## src/rtl/mac_seq_pkg.sv

```systemverilog
// mac_seq_pkg: state encoding, mac opcode fields and pipeline depth
// shared by the MAC job sequencer.
package mac_seq_pkg;

  typedef enum logic [2:0] {
    IDLE,
    CLEAR,
    OPS,
    SAT,
    DRAIN0,
    DRAIN1,
    CAPTURE,
    OUT
  } state_t;

  localparam logic [1:0] OP2_CLR = 2'b00;
  localparam logic [1:0] OP2_MUL = 2'b01;
  localparam logic [1:0] OP2_MAC = 2'b10;
  localparam logic [1:0] OP2_SAT = 2'b11;

  localparam int MAC_PIPE_DEPTH = 2;

  function automatic logic [2:0] opcode(
    input logic       mode,
    input logic [1:0] op2
  );
    return {mode, op2};
  endfunction

endpackage

```

## src/rtl/mac_seq.sv

```systemverilog
// mac_seq: streams dot-product jobs into the mac and returns one result per job.
// Optional: define MAC_SEQ_OVF_FLAG_EN to add the registered res_ovf flag.
module mac_seq
  import mac_seq_pkg::*;
#(
  parameter int LEN_W = 8
) (
  input  logic             clk,
  input  logic             reset_n,
  input  logic             cmd_valid,
  output logic             cmd_ready,
  input  logic             cmd_mode,
  input  logic [LEN_W-1:0] cmd_len,
  input  logic             cmd_sat,
  input  logic             op_valid,
  output logic             op_ready,
  input  logic [15:0]      op_multiplier,
  input  logic [15:0]      op_multiplicand,
  output logic [2:0]       mac_instruction,
  output logic [15:0]      mac_multiplier,
  output logic [15:0]      mac_multiplicand,
  output logic             mac_stall,
  input  logic [7:0]       mac_protect,
  input  logic [31:0]      mac_result,
  output logic             res_valid,
  input  logic             res_ready,
  output logic [31:0]      res_data,
  output logic [7:0]       res_protect,
`ifdef MAC_SEQ_OVF_FLAG_EN
  output logic             res_ovf,
`endif
  output logic             busy
);

  state_t           state_q, state_d;
  logic             mode_q, mode_d;
  logic             sat_q, sat_d;
  logic [LEN_W-1:0] len_q, len_d;
  logic [LEN_W-1:0] cnt_q, cnt_d;
  logic [31:0]      data_q;
  logic [7:0]       prot_q;
  logic             issue;
  logic             capture;
  logic [1:0]       op2;
  state_t           tail_st;

  assign tail_st = sat_q ? SAT : DRAIN0;

  always_comb begin
    state_d          = state_q;
    mode_d           = mode_q;
    sat_d            = sat_q;
    len_d            = len_q;
    cnt_d            = cnt_q;
    issue            = 1'b0;
    capture          = 1'b0;
    op2              = OP2_CLR;
    op_ready         = 1'b0;
    mac_multiplier   = '0;
    mac_multiplicand = '0;
    unique case (state_q)
      IDLE: begin
        if (cmd_valid) begin
          mode_d  = cmd_mode;
          sat_d   = cmd_sat;
          len_d   = cmd_len;
          cnt_d   = cmd_len;
          state_d = CLEAR;
        end
      end
      CLEAR: begin
        issue   = 1'b1;
        state_d = (len_q != '0) ? OPS : tail_st;
      end
      OPS: begin
        op_ready = 1'b1;
        if (op_valid) begin
          issue            = 1'b1;
          op2              = (cnt_q == len_q) ? OP2_MUL : OP2_MAC;
          mac_multiplier   = op_multiplier;
          mac_multiplicand = op_multiplicand;
          cnt_d            = cnt_q - LEN_W'(1);
          if (cnt_q == LEN_W'(1)) state_d = tail_st;
        end
      end
      SAT: begin
        issue   = 1'b1;
        op2     = OP2_SAT;
        state_d = DRAIN0;
      end
      // CLR drains push the result out and leave the mac clean
      DRAIN0: begin
        issue   = 1'b1;
        state_d = DRAIN1;
      end
      DRAIN1: begin
        issue   = 1'b1;
        state_d = CAPTURE;
      end
      CAPTURE: begin
        capture = 1'b1;
        state_d = OUT;
      end
      OUT: begin
        if (res_ready) state_d = IDLE;
      end
      default: state_d = IDLE;
    endcase
  end

  always_ff @(posedge clk or negedge reset_n) begin
    if (!reset_n) begin
      state_q <= IDLE;
      mode_q  <= 1'b0;
      sat_q   <= 1'b0;
      len_q   <= '0;
      cnt_q   <= '0;
      data_q  <= '0;
      prot_q  <= '0;
    end else begin
      state_q <= state_d;
      mode_q  <= mode_d;
      sat_q   <= sat_d;
      len_q   <= len_d;
      cnt_q   <= cnt_d;
      if (capture) begin
        data_q <= mac_result;
        prot_q <= mac_protect;
      end
    end
  end

  assign mac_stall       = ~issue;
  assign mac_instruction = issue ? opcode(mode_q, op2) : 3'b000;
  assign cmd_ready       = (state_q == IDLE);
  assign busy            = (state_q != IDLE);
  assign res_valid       = (state_q == OUT);
  assign res_data        = data_q;
  assign res_protect     = prot_q;

`ifdef MAC_SEQ_OVF_FLAG_EN
  logic ovf_q, ovf_d;

  always_comb begin
    if (mode_q) begin
      ovf_d = (mac_protect[3:0] != {4{mac_result[15]}})
            | (mac_protect[7:4] != {4{mac_result[31]}});
    end else begin
      ovf_d = (mac_protect != {8{mac_result[31]}});
    end
  end

  always_ff @(posedge clk or negedge reset_n) begin
    if (!reset_n) begin
      ovf_q <= 1'b0;
    end else if (capture) begin
      ovf_q <= ovf_d;
    end
  end

  assign res_ovf = ovf_q;
`endif

endmodule

```

## config.mk

```make
export PLATFORM = ihp-sg13g2
export DESIGN_NAME = mac_seq
export DESIGN_NICKNAME = d
export VERILOG_FILES = /design/src/rtl/mac_seq_pkg.sv /design/src/rtl/mac_seq.sv
export SDC_FILE = /design/constraint.sdc
export NUM_CORES = 1
export LEC_CHECK = 0
export CORE_AREA = 18 18 111 114
export DETAILED_ROUTE_END_ITERATION = 12
export DIE_AREA = 0 0 129 132
export DONT_BUFFER_PORTS = 1
export GPL_ROUTABILITY_DRIVEN = 0
export HOLD_SLACK_MARGIN = 0.12
export PLACE_DENSITY_LB_ADDON = 0.3
export REMOVE_ABC_BUFFERS = 1
export SYNTH_ARGS = -nofsm -noshare
export SYNTH_HDL_FRONTEND = slang
export SYNTH_SLANG_ARGS = --single-unit
```

## constraint.sdc

```tcl
create_clock -name clk -period 1.85 [get_ports clk]
set_input_delay 0.37 -clock clk [delete_from_list [all_inputs] [get_ports clk]]
set_output_delay 0.37 -clock clk [all_outputs]
set_load 0.01 [all_outputs]
```

Word level (Yosys, flattened, before mapping) --
Cells that the tools add are included.
Word-level totals: register bits after elaboration 61
Cells by class: reduce and logical (&&, ||, !) cells 8, add/sub/neg operators 1, equal/unequal tests 13, mux-type cells 22, bitwise logic cells 1
Operator list (count):
- two-way mux 16 bit | 4
- case mux 3 bit (8 select lines) | 1
- two-way mux 3 bit | 7
- two-way mux 8 bit | 2
- case mux 8 bit (2 select lines) | 1
- == test 3 bit (second input constant) | 4
- == test 8 x 1 -> 1 bit (second input constant) | 1
- == test 8 bit | 1
- nonzero test 8 bit | 1
- subtractor 8 x 1 -> 8 bit (second input constant) | 1
- == test 3 x 2 -> 1 bit (second input constant) | 2
- != test 2 bit (second input constant) | 3
- two-way mux 2 bit | 2
- case mux 2 bit (2 select lines) | 1
- AND reduction 4 bit | 1
- OR reduction 4 bit | 1
- == test 3 x 1 -> 1 bit (second input constant) | 1
- logical NOT 3 bit | 1
- two-way mux 1 bit | 3
- AND reduction 3 bit | 1
- nonzero test 3 bit | 1
- != test 2 x 1 -> 1 bit (second input constant) | 1
- case mux 1 bit (2 select lines) | 1
- AND reduction 2 bit | 1
- 2 further kinds | 2

Depth between registers and ports, before layout --
Gate-level depths: netlist of the first run.
depth in word-level cells 5, mapped depth 6, mapped depth without buffers 5

Least setup slack after synthesis of the first run --
OpenSTA, ideal clock, no wires.
kind reg2out, start reg state_q[1], end out mac_multiplicand[0], data required time 1.480 ns, cell stages (with the launch flop) 7, arrival time 0.886 ns, slack 0.594 ns, path through dfrbpq_1 > buf_16 > nor2b_2 > and3_1 > buf_8 > buf_8 > and2_1
Between the ends: longest elaborated chain between the ends 2
Ends and longest elaborated chain:
- start, declared | RTL line mac_seq.sv:35 | state_t state_q, state_d;
- start signal, assigned | RTL line mac_seq.sv:121 | state_q <= state_d;
- == test 3 x 2 -> 1 bit | RTL line mac_seq.sv:61 | unique case (state_q)
- two-way mux 16 bit | RTL line mac_seq.sv:61
- end, declared | RTL line mac_seq.sv:21 | output logic [15:0] mac_multiplicand,
No other way between the ends.

Final worst setup path of the first run --
start reg state_q[2], end out mac_multiplicand[8]
The elaborated chain is that of the path after synthesis.

==> impl_metrics.toml, run 1 <==
[status]
outcome = "finished with violations"
violations = "max-fanout violations"

[critical_path]
critPathLaunchType = "flip-flop"
critPathArrivalTime_ps = 1330
required_ps = 1480
cp-end-kind = "output port"
reg2reg_setup_slack_ps = 510
r2r-start = "state_q[2]$_DFFE_PN0P_"
worstSetupPathType = "flip-flop to output port"
r2r_cells = 5
worst_r2r_endpoint = "res_data[4]$_DFFE_PN0P_"
crit_fanout = 8

[timing]
timing.final.crit_share_pct = 92.1
worst_pin_slew_ps = 366
setup-tns-final_ps = 0
rsz0062_at_grt = "false"
drv_fanout = 1
maxSlewViolCount = 0
finClkSkew_ps = 7.39
hold_violations = 0
fin_crit_ps = 1700
fmaxAchievable_mhz = 587
maxSlewHeadroom_pct = 85.4
fin_ws_ps = 146
finalSetupViolations = 0

[finish]
seq_area_sq_mm = 0.00299
multi_input_area_sq_mm = 0.00225
n_fill_cell = 381
final_net_count = 379
layout-drive-gt1-share_pct = 11.3
area_growth_pct = 7.63
num_antenna_cells = 0

[yosys]
synth.avg_cell_area_sq_um = 20.7
ys_warn_count = 1
synth-seq-cells = 61
synth_cells = 265
synth_cell_types = 33
netlist_area_sq_mm = 0.00549
ys_seq_area_share_pct = 54.4
ys.flop_type = "dfrbpq_1"

[detailed_routing]
dr_total_vias = 2049
top_layer_used = "Metal4"
wl_metal2_mm = 5.99
metal4_length_um = 201
drt_iter0_markers = 132
antenna_left = 0
routed_wl_mm = 11.3
dr_wl_metal3_mm = 5.09
vias_per_cell = 6.99
wl_per_cell_um = 38.5
firstDrtPassIters = 4
drc = 0

[clocking]
cts_buffers = 17
tritoncts = "done"
cts-root-buf = "buf_4"
clk_path_buf_depth = 2
path_clk_slew_ps = 30
cts.sinks = 61
htreeDepth = 4
insertion_delay_ps = 330

[floorplanning]
dieWidth_um = 129
tap_cells = 0
core_area_sq_mm = 0.00875
rows = 25
ios = 167
dieArea_sq_mm = 0.0170
die_h_um = 132
start_util_pct = 62.8

[run]
maxCapViolations = 0

[min_path]
min_path_type = "primary input to asynchronous set/reset pin"

[global_route]
grt_use_total_pct = 9.06
grt_overflow = 0
grt_pass1_vias = 2148
grt_max_degree = 62
antenna_found_initial = 0
grt_pass1_wl_mm = 16.5

[power_and_ir_drop]
p_per_area_mw_per_mm2 = 932
p_leak_nw = 223
vdd.ir_drop.worst_uv = 4950

[place]
place_hpwl_mm = 8.90
place_ws_ps = 308
portBuffers = 0
[through the flow]
step	hold WS (ps)	area [sq um]	cells	total power [mW]	utilization, %
finish	143	5910	293	5.51	67.5
global route	124	5910	293	5.78	67.5
CTS	122	5860	291	5.53	67.0
detailed placement	305	5450	271	4.50	62.3
global placement	300	5450	271	4.46	62.3
floorplan	281	5300	254	4.16	-
[synth_stat cells, types with 3 or more instances]
master | number | area, sq um
dfrbpq_1 | 61 | 2990
mux2_1 | 50 | 907
and2_1 | 36 | 327
o21ai_1 | 17 | 154
nor2_1 | 9 | 65.3
inv_1 | 8 | 43.5
xnor2_1 | 8 | 116
a21oi_1 | 7 | 63.5
nand2_1 | 7 | 50.8
nand4_1 | 6 | 65.3
nor3_1 | 6 | 54.4
a21o_1 | 5 | 63.5
nand3_1 | 5 | 45.4
buf_2 | 4 | 36.3
buf_8 | 4 | 94.3
a22oi_1 | 3 | 32.5
nand2b_1 | 3 | 27.2
nor2b_1 | 3 | 27.2
nor4_1 | 3 | 32.7
[area by class of cell]
class	instances	area share, %
timing repair buffer	19	3.50
multi-input combinational	183	38.0
inverter	10	0.982
sequential	61	50.6
clock buffer	17	6.63
clock inverter	3	0.276
[flip-flops by register name (all words and copies together) (netlist names)]
register	count
cnt_q	8
len_q	8
mode_q	1
res_data	32
res_protect	8
sat_q	1
state_q	3
[cells by family (layout without fill, tap and decap cells)]
family	count (synthesis)	after routing	share of synthesized area, %
AOI/OAI and AO/OA	35	35	6.50
and+or+nand+nor	90	90	15.8
muxes	50	50	16.5
buffers and inverters	21	49	4.66
DFF	61	61	54.4
xor gates and xnor gates	8	8	2.11
[routing by layer]
layer,GRT usage (%),vias up
Metal1,-,1034
Metal2,22.8,975
Metal3,14.3,40
Metal4,0.0270,0
Metal5,0,-
[worst max-delay path by stage]
stage	cells past startpoint	to	slack, ps	start
detailed placement	7	mac_multiplier[12]	310	state_q[1]$_DFFE_PN0P_
global route	7	mac_multiplier[12]	20	state_q[2]$_DFFE_PN0P_
finish	7	mac_multiplicand[8]	150	state_q[2]$_DFFE_PN0P_
floorplan	3	res_data[0]$_DFFE_PN0P_	-240	state_q[1]$_DFFE_PN0P_
CTS	7	mac_multiplier[12]	20	state_q[1]$_DFFE_PN0P_
global placement	6	mac_multiplier[12]	340	op_valid
[layout by cell type, fill, tap and decap left out, types with 5 or more instances in the layout]
cell / synthesis / final
nand4_1: 6 / 6
nand2_1: 7 / 7
nor2_1: 9 / 9
nand3_1: 5 / 5
buf_8: 4 / 19
o21ai_1: 17 / 17
a21oi_1: 7 / 7
a21o_1: 5 / 5
dfrbpq_1: 61 / 60
buf_1: 1 / 13
xnor2_1: 8 / 8
nor3_1: 6 / 6
mux2_1: 50 / 50
and2_1: 36 / 36
inv_1: 8 / 11
[power by group]
part	total, mW	switching, mW	internal [mW]
clock network	1.02	0.361	0.654
registers	3.18	0.471	2.71
logic	1.31	0.587	0.723
total	5.51	1.42	4.09
[critical path, stage by stage, from the launching register on]
cell and delay (ps):
dfrbpq_1 250, nor2b_2 80, and3_2 190, buf_8 100, buf_8 70, buf_2 110
buf_8 90, and2_1 110
[timing repair]
action                     4_1_cts  5_1_grt
hold endpoints to repair         0        2
setup buffers                    0        0
hold buffers                     0        2
gates cloned                     0        0
setup endpoints to repair        8        8
gates resized for setup          2        3
Power figures use the tool's default switching activity.
==> run 2, diff against run 1 <==
CORE_AREA = 18 18 128 131   (was 18 18 111 114)
DIE_AREA = 0 0 146 149   (was 0 0 129 132)
clock period = 1.65 ns   (was 1.85 ns; I/O delays follow)
==> run 2 against run 1 <==
Against the previous run: the flow still finishes with violations (max-fanout violations); flip-flop and latch count stayed put; clock-buffer cell count unchanged; global-route usage shrank 1.6 points; hold slack got worse by 29 ps; power increased by 15%; first-iteration DRC count grew 19%; cell area rose by 13%; wire length is 13% higher; sequential power up 13%; utilization is 12 points lower.
==> impl_metrics.toml, run 2 (same netlist as run 1, synthesis figures left out) <==
[status]
outcome = "finished with violations"
violations = "max-fanout violations"

[critical_path]
critPathArrivalTime_ps = 1250
r2r_cells = 6
r2r-start = "state_q[1]$_DFFE_PN0P_"
required_ps = 1320
critPathLaunchType = "flip-flop"
crit_fanout = 8
reg2reg_setup_slack_ps = 330
crit_start = "state_q[1]$_DFFE_PN0P_"
worst_r2r_endpoint = "len_q[6]$_DFFE_PN0P_"
crit_end = "mac_multiplicand[0]"
cp-end-kind = "output port"
worstSetupPathType = "flip-flop to output port"

[timing]
fmaxAchievable_mhz = 634
drv_fanout = 1
hold_violations = 0
worst_pin_slew_ps = 342
rsz0062_at_grt = "false"
fin_crit_ps = 1580
fin_ws_ps = 71.6
finClkSkew_ps = 8.07
timing.final.crit_share_pct = 95.7
finalSetupViolations = 0
maxSlewViolCount = 0
holdWs_ps = 114
maxSlewHeadroom_pct = 86.3

[floorplanning]
start_util_pct = 45.8
die_h_um = 149
dieArea_sq_mm = 0.0218
core_area_sq_mm = 0.0120
ios = 167
rows = 29
tap_cells = 0
dieWidth_um = 146

[power_and_ir_drop]
power_frac_clock_pct = 18.4
swShare_pct = 26.5
p_switching_mw = 1.68
p_total_mw = 6.33
p_per_area_mw_per_mm2 = 950
vdd.ir_drop.worst_uv = 7550
seqPwrFrac_pct = 56.7
p_comb_share_pct = 24.9
p_leak_nw = 396
internal_power_mw = 4.66

[clocking]
tritoncts = "done"
htreeDepth = 4
insertion_delay_ps = 330
cts.sinks = 61
clk_path_buf_depth = 2
cts_buffers = 17
path_clk_slew_ps = 30
cts-root-buf = "buf_4"

[place]
place_hpwl_mm = 9.12
place_ws_ps = 306
place_inst = 272
portBuffers = 0

[global_route]
grt_overflow = 0
grt_use_total_pct = 7.51
antenna_found_initial = 0
grt_max_degree = 57
grt_pass1_wl_mm = 17.6
grt_pass1_vias = 2278

[finish]
area_growth_pct = 21.3
n_fill_cell = 581
final_cell_mix = "59 x dfrbpq_1, 50 x mux2_1, 45 x dlygate4sd3_1"
final_common_cell = "dfrbpq_1"
layout-drive-gt1-share_pct = 11.1
final_net_count = 427
final_cell_count_no_fill = 341
largest_reg_flops = 32
num_antenna_cells = 0

[detailed_routing]
drt_iter0_markers = 157
drc = 0
wl_per_cell_um = 37.4
vias_per_cell = 6.67
firstDrtPassIters = 4
routed_wl_mm = 12.7
dr_total_vias = 2274
antenna_left = 0

[min_path]
min_path_type = "primary input to asynchronous set/reset pin"

[run]
maxCapViolations = 0
==> run 2: what timing repair did <==
| item | 4_1_cts | 5_1_grt |
|---|---|---|
| setup endpoints to repair | 8 | 8 |
| hold endpoints to repair | 14 | 32 |
| pin swaps | 0 | 2 |
| resized for setup | 1 | 6 |
| hold buffers | 13 | 32 |
| setup buffers | 0 | 4 |
==> run 2: worst max-delay path: stages (launching register included) <==
cell      delay (ps)
dfrbpq_2         190
nor2b_2          100
and3_2           180
buf_8             90
buf_8             70
buf_8             70
buf_4            100
and2_1           120
==> run 2: how the worst min path moves through the flow <==
stage / start / endpoint / slack, ps / depth (start not counted)
6_report: reset_n / len_q[1]$_DFFE_PN0P_ / 110 / 0
5_1_grt: mac_result[5] / res_data[5]$_DFFE_PN0P_ / 120 / 1
4_1_cts: reset_n / len_q[1]$_DFFE_PN0P_ / 120 / 0
3_5_place_dp: mode_q$_DFFE_PN0P_ / mode_q$_DFFE_PN0P_ / 310 / 1
3_3_place_gp: mode_q$_DFFE_PN0P_ / mode_q$_DFFE_PN0P_ / 310 / 1
2_1_floorplan: len_q[0]$_DFFE_PN0P_ / len_q[0]$_DFFE_PN0P_ / 280 / 2
==> run 2: final cells by class <==
cell class,instances,area (sq um),area share (%)
flip-flops and latches,61,2990,44.9
multi-input cells,183,2260,33.8
clock buffers,17,392,5.88
inverters,10,58.1,0.871
clock inverters,3,16.3,0.245
repair buffers,67,953,14.3
==> run 2: power by group through the flow <==
stage                     combinational (mW)  clock [mW]  sequential (mW)
after global routing                    1.73        1.27             3.66
after floorplan                         1.22           0             3.44
final                                   1.57        1.17             3.59
after global placement                  1.46           0             3.59
after CTS                               1.50        1.19             3.58
after detailed placement                1.47           0             3.59
==> run 2: per-layer routing <==
metal   routed length, um  track usage (%)  up-vias
Metal5                  0                0        -
Metal4                271            0.153        0
Metal3               6440             13.2       51
Metal2               6040             17.2     1089
Metal1                  -                -     1134
==> run 2: through the flow <==
step / util [%] / TNS (ps) / cell area [sq um]
4_1_cts: 50.8 / 0 / 6100
5_1_grt: 55.6 / 0 / 6670
3_5_place_dp: 45.7 / 0 / 5480
3_3_place_gp: 45.7 / 0 / 5480
2_1_floorplan: - / -17580 / 5300
6_report: 55.6 / 0 / 6670
==> run 3, diff against run 2 <==
--- a/config.mk
+++ b/config.mk
@@ -11,3 +11,2 @@
 export DONT_BUFFER_PORTS = 1
-export GPL_ROUTABILITY_DRIVEN = 0
 export HOLD_SLACK_MARGIN = 0.12
==> constraint.sdc (replaced) <==
create_clock -name clk -period 1.65 [get_ports clk]
set_input_delay 0 -clock clk [delete_from_list [all_inputs] [get_ports clk]]
set_output_delay 0 -clock clk [all_outputs]
set_load 0.01 [all_outputs]
==> run 3 against run 2 <==
Against the previous run: the flow still finishes with violations (max-fanout violations); non-clock buffer count increased by 47; sequential power barely moved; utilization rose by 6.6 points; setup slack improved by 32 ps; hold slack improved by 23 ps; critical path depth fell by 1; first-iteration DRC count is 11% higher; maximum frequency grew 2.0%; via count up 8.9%; sequential share of layout area fell by 4.8 points; clock power about the same; power up 2.8%; critical path type is now flip-flop to flip-flop; largest cell class unchanged.
==> impl_metrics.toml, run 3 (same netlist as run 1, synthesis figures left out) <==
[status]
outcome = "finished with violations"
violations = "max-fanout violations"

[place]
place_hpwl_mm = 8.97
place_ws_ps = 306
globalplace.congestion = 0.623
portBuffers = 0

[power_and_ir_drop]
p_leak_nw = 361
p_comb_share_pct = 27.0
power_frac_clock_pct = 18.0
vdd.ir_drop.worst_uv = 6160
p_switching_mw = 1.72
internal_power_mw = 4.79
p_per_area_mw_per_mm2 = 873
swShare_pct = 26.4
seqPwrFrac_pct = 55.0
p_total_mw = 6.51

[timing]
drv_fanout = 2
finalSetupViolations = 0
finClkSkew_ps = 4.93
worst_pin_slew_ps = 363
timing.final.crit_share_pct = 93.7
rsz0062_at_grt = "false"
holdWs_ps = 137
fin_crit_ps = 1550
hold_violations = 0
maxSlewViolCount = 0
maxSlewHeadroom_pct = 85.5
fmaxAchievable_mhz = 647
fin_ws_ps = 103

[clocking]
cts_buffers = 17
htreeDepth = 4
tritoncts = "done"
cts.sinks = 61
clk_path_buf_depth = 2
path_clk_slew_ps = 30
cts-root-buf = "buf_4"
insertion_delay_ps = 330

[detailed_routing]
vias_per_cell = 6.38
antenna_left = 0
routed_wl_mm = 14.2
drc = 0
firstDrtPassIters = 4
dr_total_vias = 2477
drt_iter0_markers = 175
wl_per_cell_um = 36.6

[critical_path]
cp-end-kind = "flip-flop"
cp_num_buf_inv = 3
worstSetupPathType = "flip-flop to flip-flop"
path_delay_family = "buffers and inverters"
path_common_cell = "buf_1"
critPathMaxStageDelay_ps = 380
r2r-start = "state_q[1]$_DFFE_PN0P_"
crit_fanout = 8
r2r_cells = 6
cp_slowest_cell = "dlygate4sd3_1"
required_ps = 1870
worst_r2r_endpoint = "len_q[5]$_DFFE_PN0P_"
critPathLaunchType = "flip-flop"
critPathArrivalTime_ps = 1760
reg2reg_setup_slack_ps = 100
crit_chain = "buf_1, nor3_2, nand2_2, buf_1, mux2_1, dlygate4sd3_1"

[finish]
largest_reg_flops = 32
multi_input_area_sq_mm = 0.00225
n_fill_cell = 535
seq_area_sq_mm = 0.00299
area_growth_pct = 35.7
final_cell_mix = "93 x dlygate4sd3_1, 61 x dfrbpq_1, 50 x mux2_1"
num_antenna_cells = 0
layout-drive-gt1-share_pct = 9.28
final_net_count = 474
final_common_cell = "dlygate4sd3_1"

[min_path]
whs_path_depth = 2
min_to = "mac_instruction[1]"
min_path_type = "primary input to output port"
min_from = "op_valid"

[floorplanning]
core_area_sq_mm = 0.0120
tap_cells = 0
rows = 29
dieArea_sq_mm = 0.0218
start_util_pct = 45.8
ios = 167
dieWidth_um = 146
die_h_um = 149

[run]
maxCapViolations = 0

[global_route]
grt_use_total_pct = 8.94
grt_pass1_vias = 2652
antenna_found_initial = 0
grt_overflow = 0
grt_max_degree = 62
grt_pass1_wl_mm = 20.8
-- run 3: changes by cell type in the layout (fill, tap and decap cells not counted), sizes merged --
cell / before / now
dlygate4sd3: 45 / 93
buf: 39 / 38
-- run 3: how the worst max path moves through the flow --
stage	from	to	slack, ps	cells after the start
3_3_place_gp	state_q[2]$_DFFE_PN0P_	res_data[17]$_DFFE_PN0P_	400	5
6_report	state_q[1]$_DFFE_PN0P_	len_q[5]$_DFFE_PN0P_	100	6
2_1_floorplan	state_q[1]$_DFFE_PN0P_	res_data[0]$_DFFE_PN0P_	-440	3
3_5_place_dp	state_q[2]$_DFFE_PN0P_	res_data[10]$_DFFE_PN0P_	310	5
5_1_grt	state_q[1]$_DFFE_PN0P_	cnt_q[0]$_DFFE_PN0P_	20	7
4_1_cts	state_q[1]$_DFFE_PN0P_	len_q[3]$_DFFE_PN0P_	40	6
-- run 3: through the flow --
step | util (%) | TNS, ps | std cells | area (sq um)
after CTS | 61.3 | 0 | 382 | 7350
after detailed placement | 45.5 | 0 | 271 | 5460
after global placement | 45.5 | 0 | 271 | 5460
after floorplan | - | -17580 | 254 | 5300
after global routing | 62.1 | 0 | 388 | 7460
final | 62.1 | 0 | 388 | 7460
-- run 3: cell type report --
cell class | count | share of cell area (%)
Clock buffer | 17 | 5.26
Sequential cell | 61 | 40.1
Multi-Input combinational cell | 183 | 30.2
Timing Repair Buffer | 114 | 23.5
Clock inverter | 3 | 0.219
Inverter | 10 | 0.779
-- run 3: timing repair --
item / 4_1_cts / 5_1_grt
hold buffers: 91 / 3
endpoints found under the hold margin: 154 / 62
endpoints found under the setup margin: 0 / 12
resized for setup: 0 / 3
setup buffers: 0 / 3
-- run 3: routing by layer --
layer,global-route usage (%),part of all wire (%),routed length (um)
Metal4,0,1.4,199
Metal3,14.9,49,6980
Metal5,0,0,0
Metal2,21.7,49,7030
-- run 3: power by group through the flow --
stage                     sequential [mW]  combinational, mW  clock [mW]
after floorplan                      3.44               1.22           0
after global placement               3.60               1.42           0
after detailed placement             3.59               1.46           0
after CTS                            3.58               1.69        1.18
after global routing                 3.66               1.92        1.26
final                                3.58               1.76        1.17
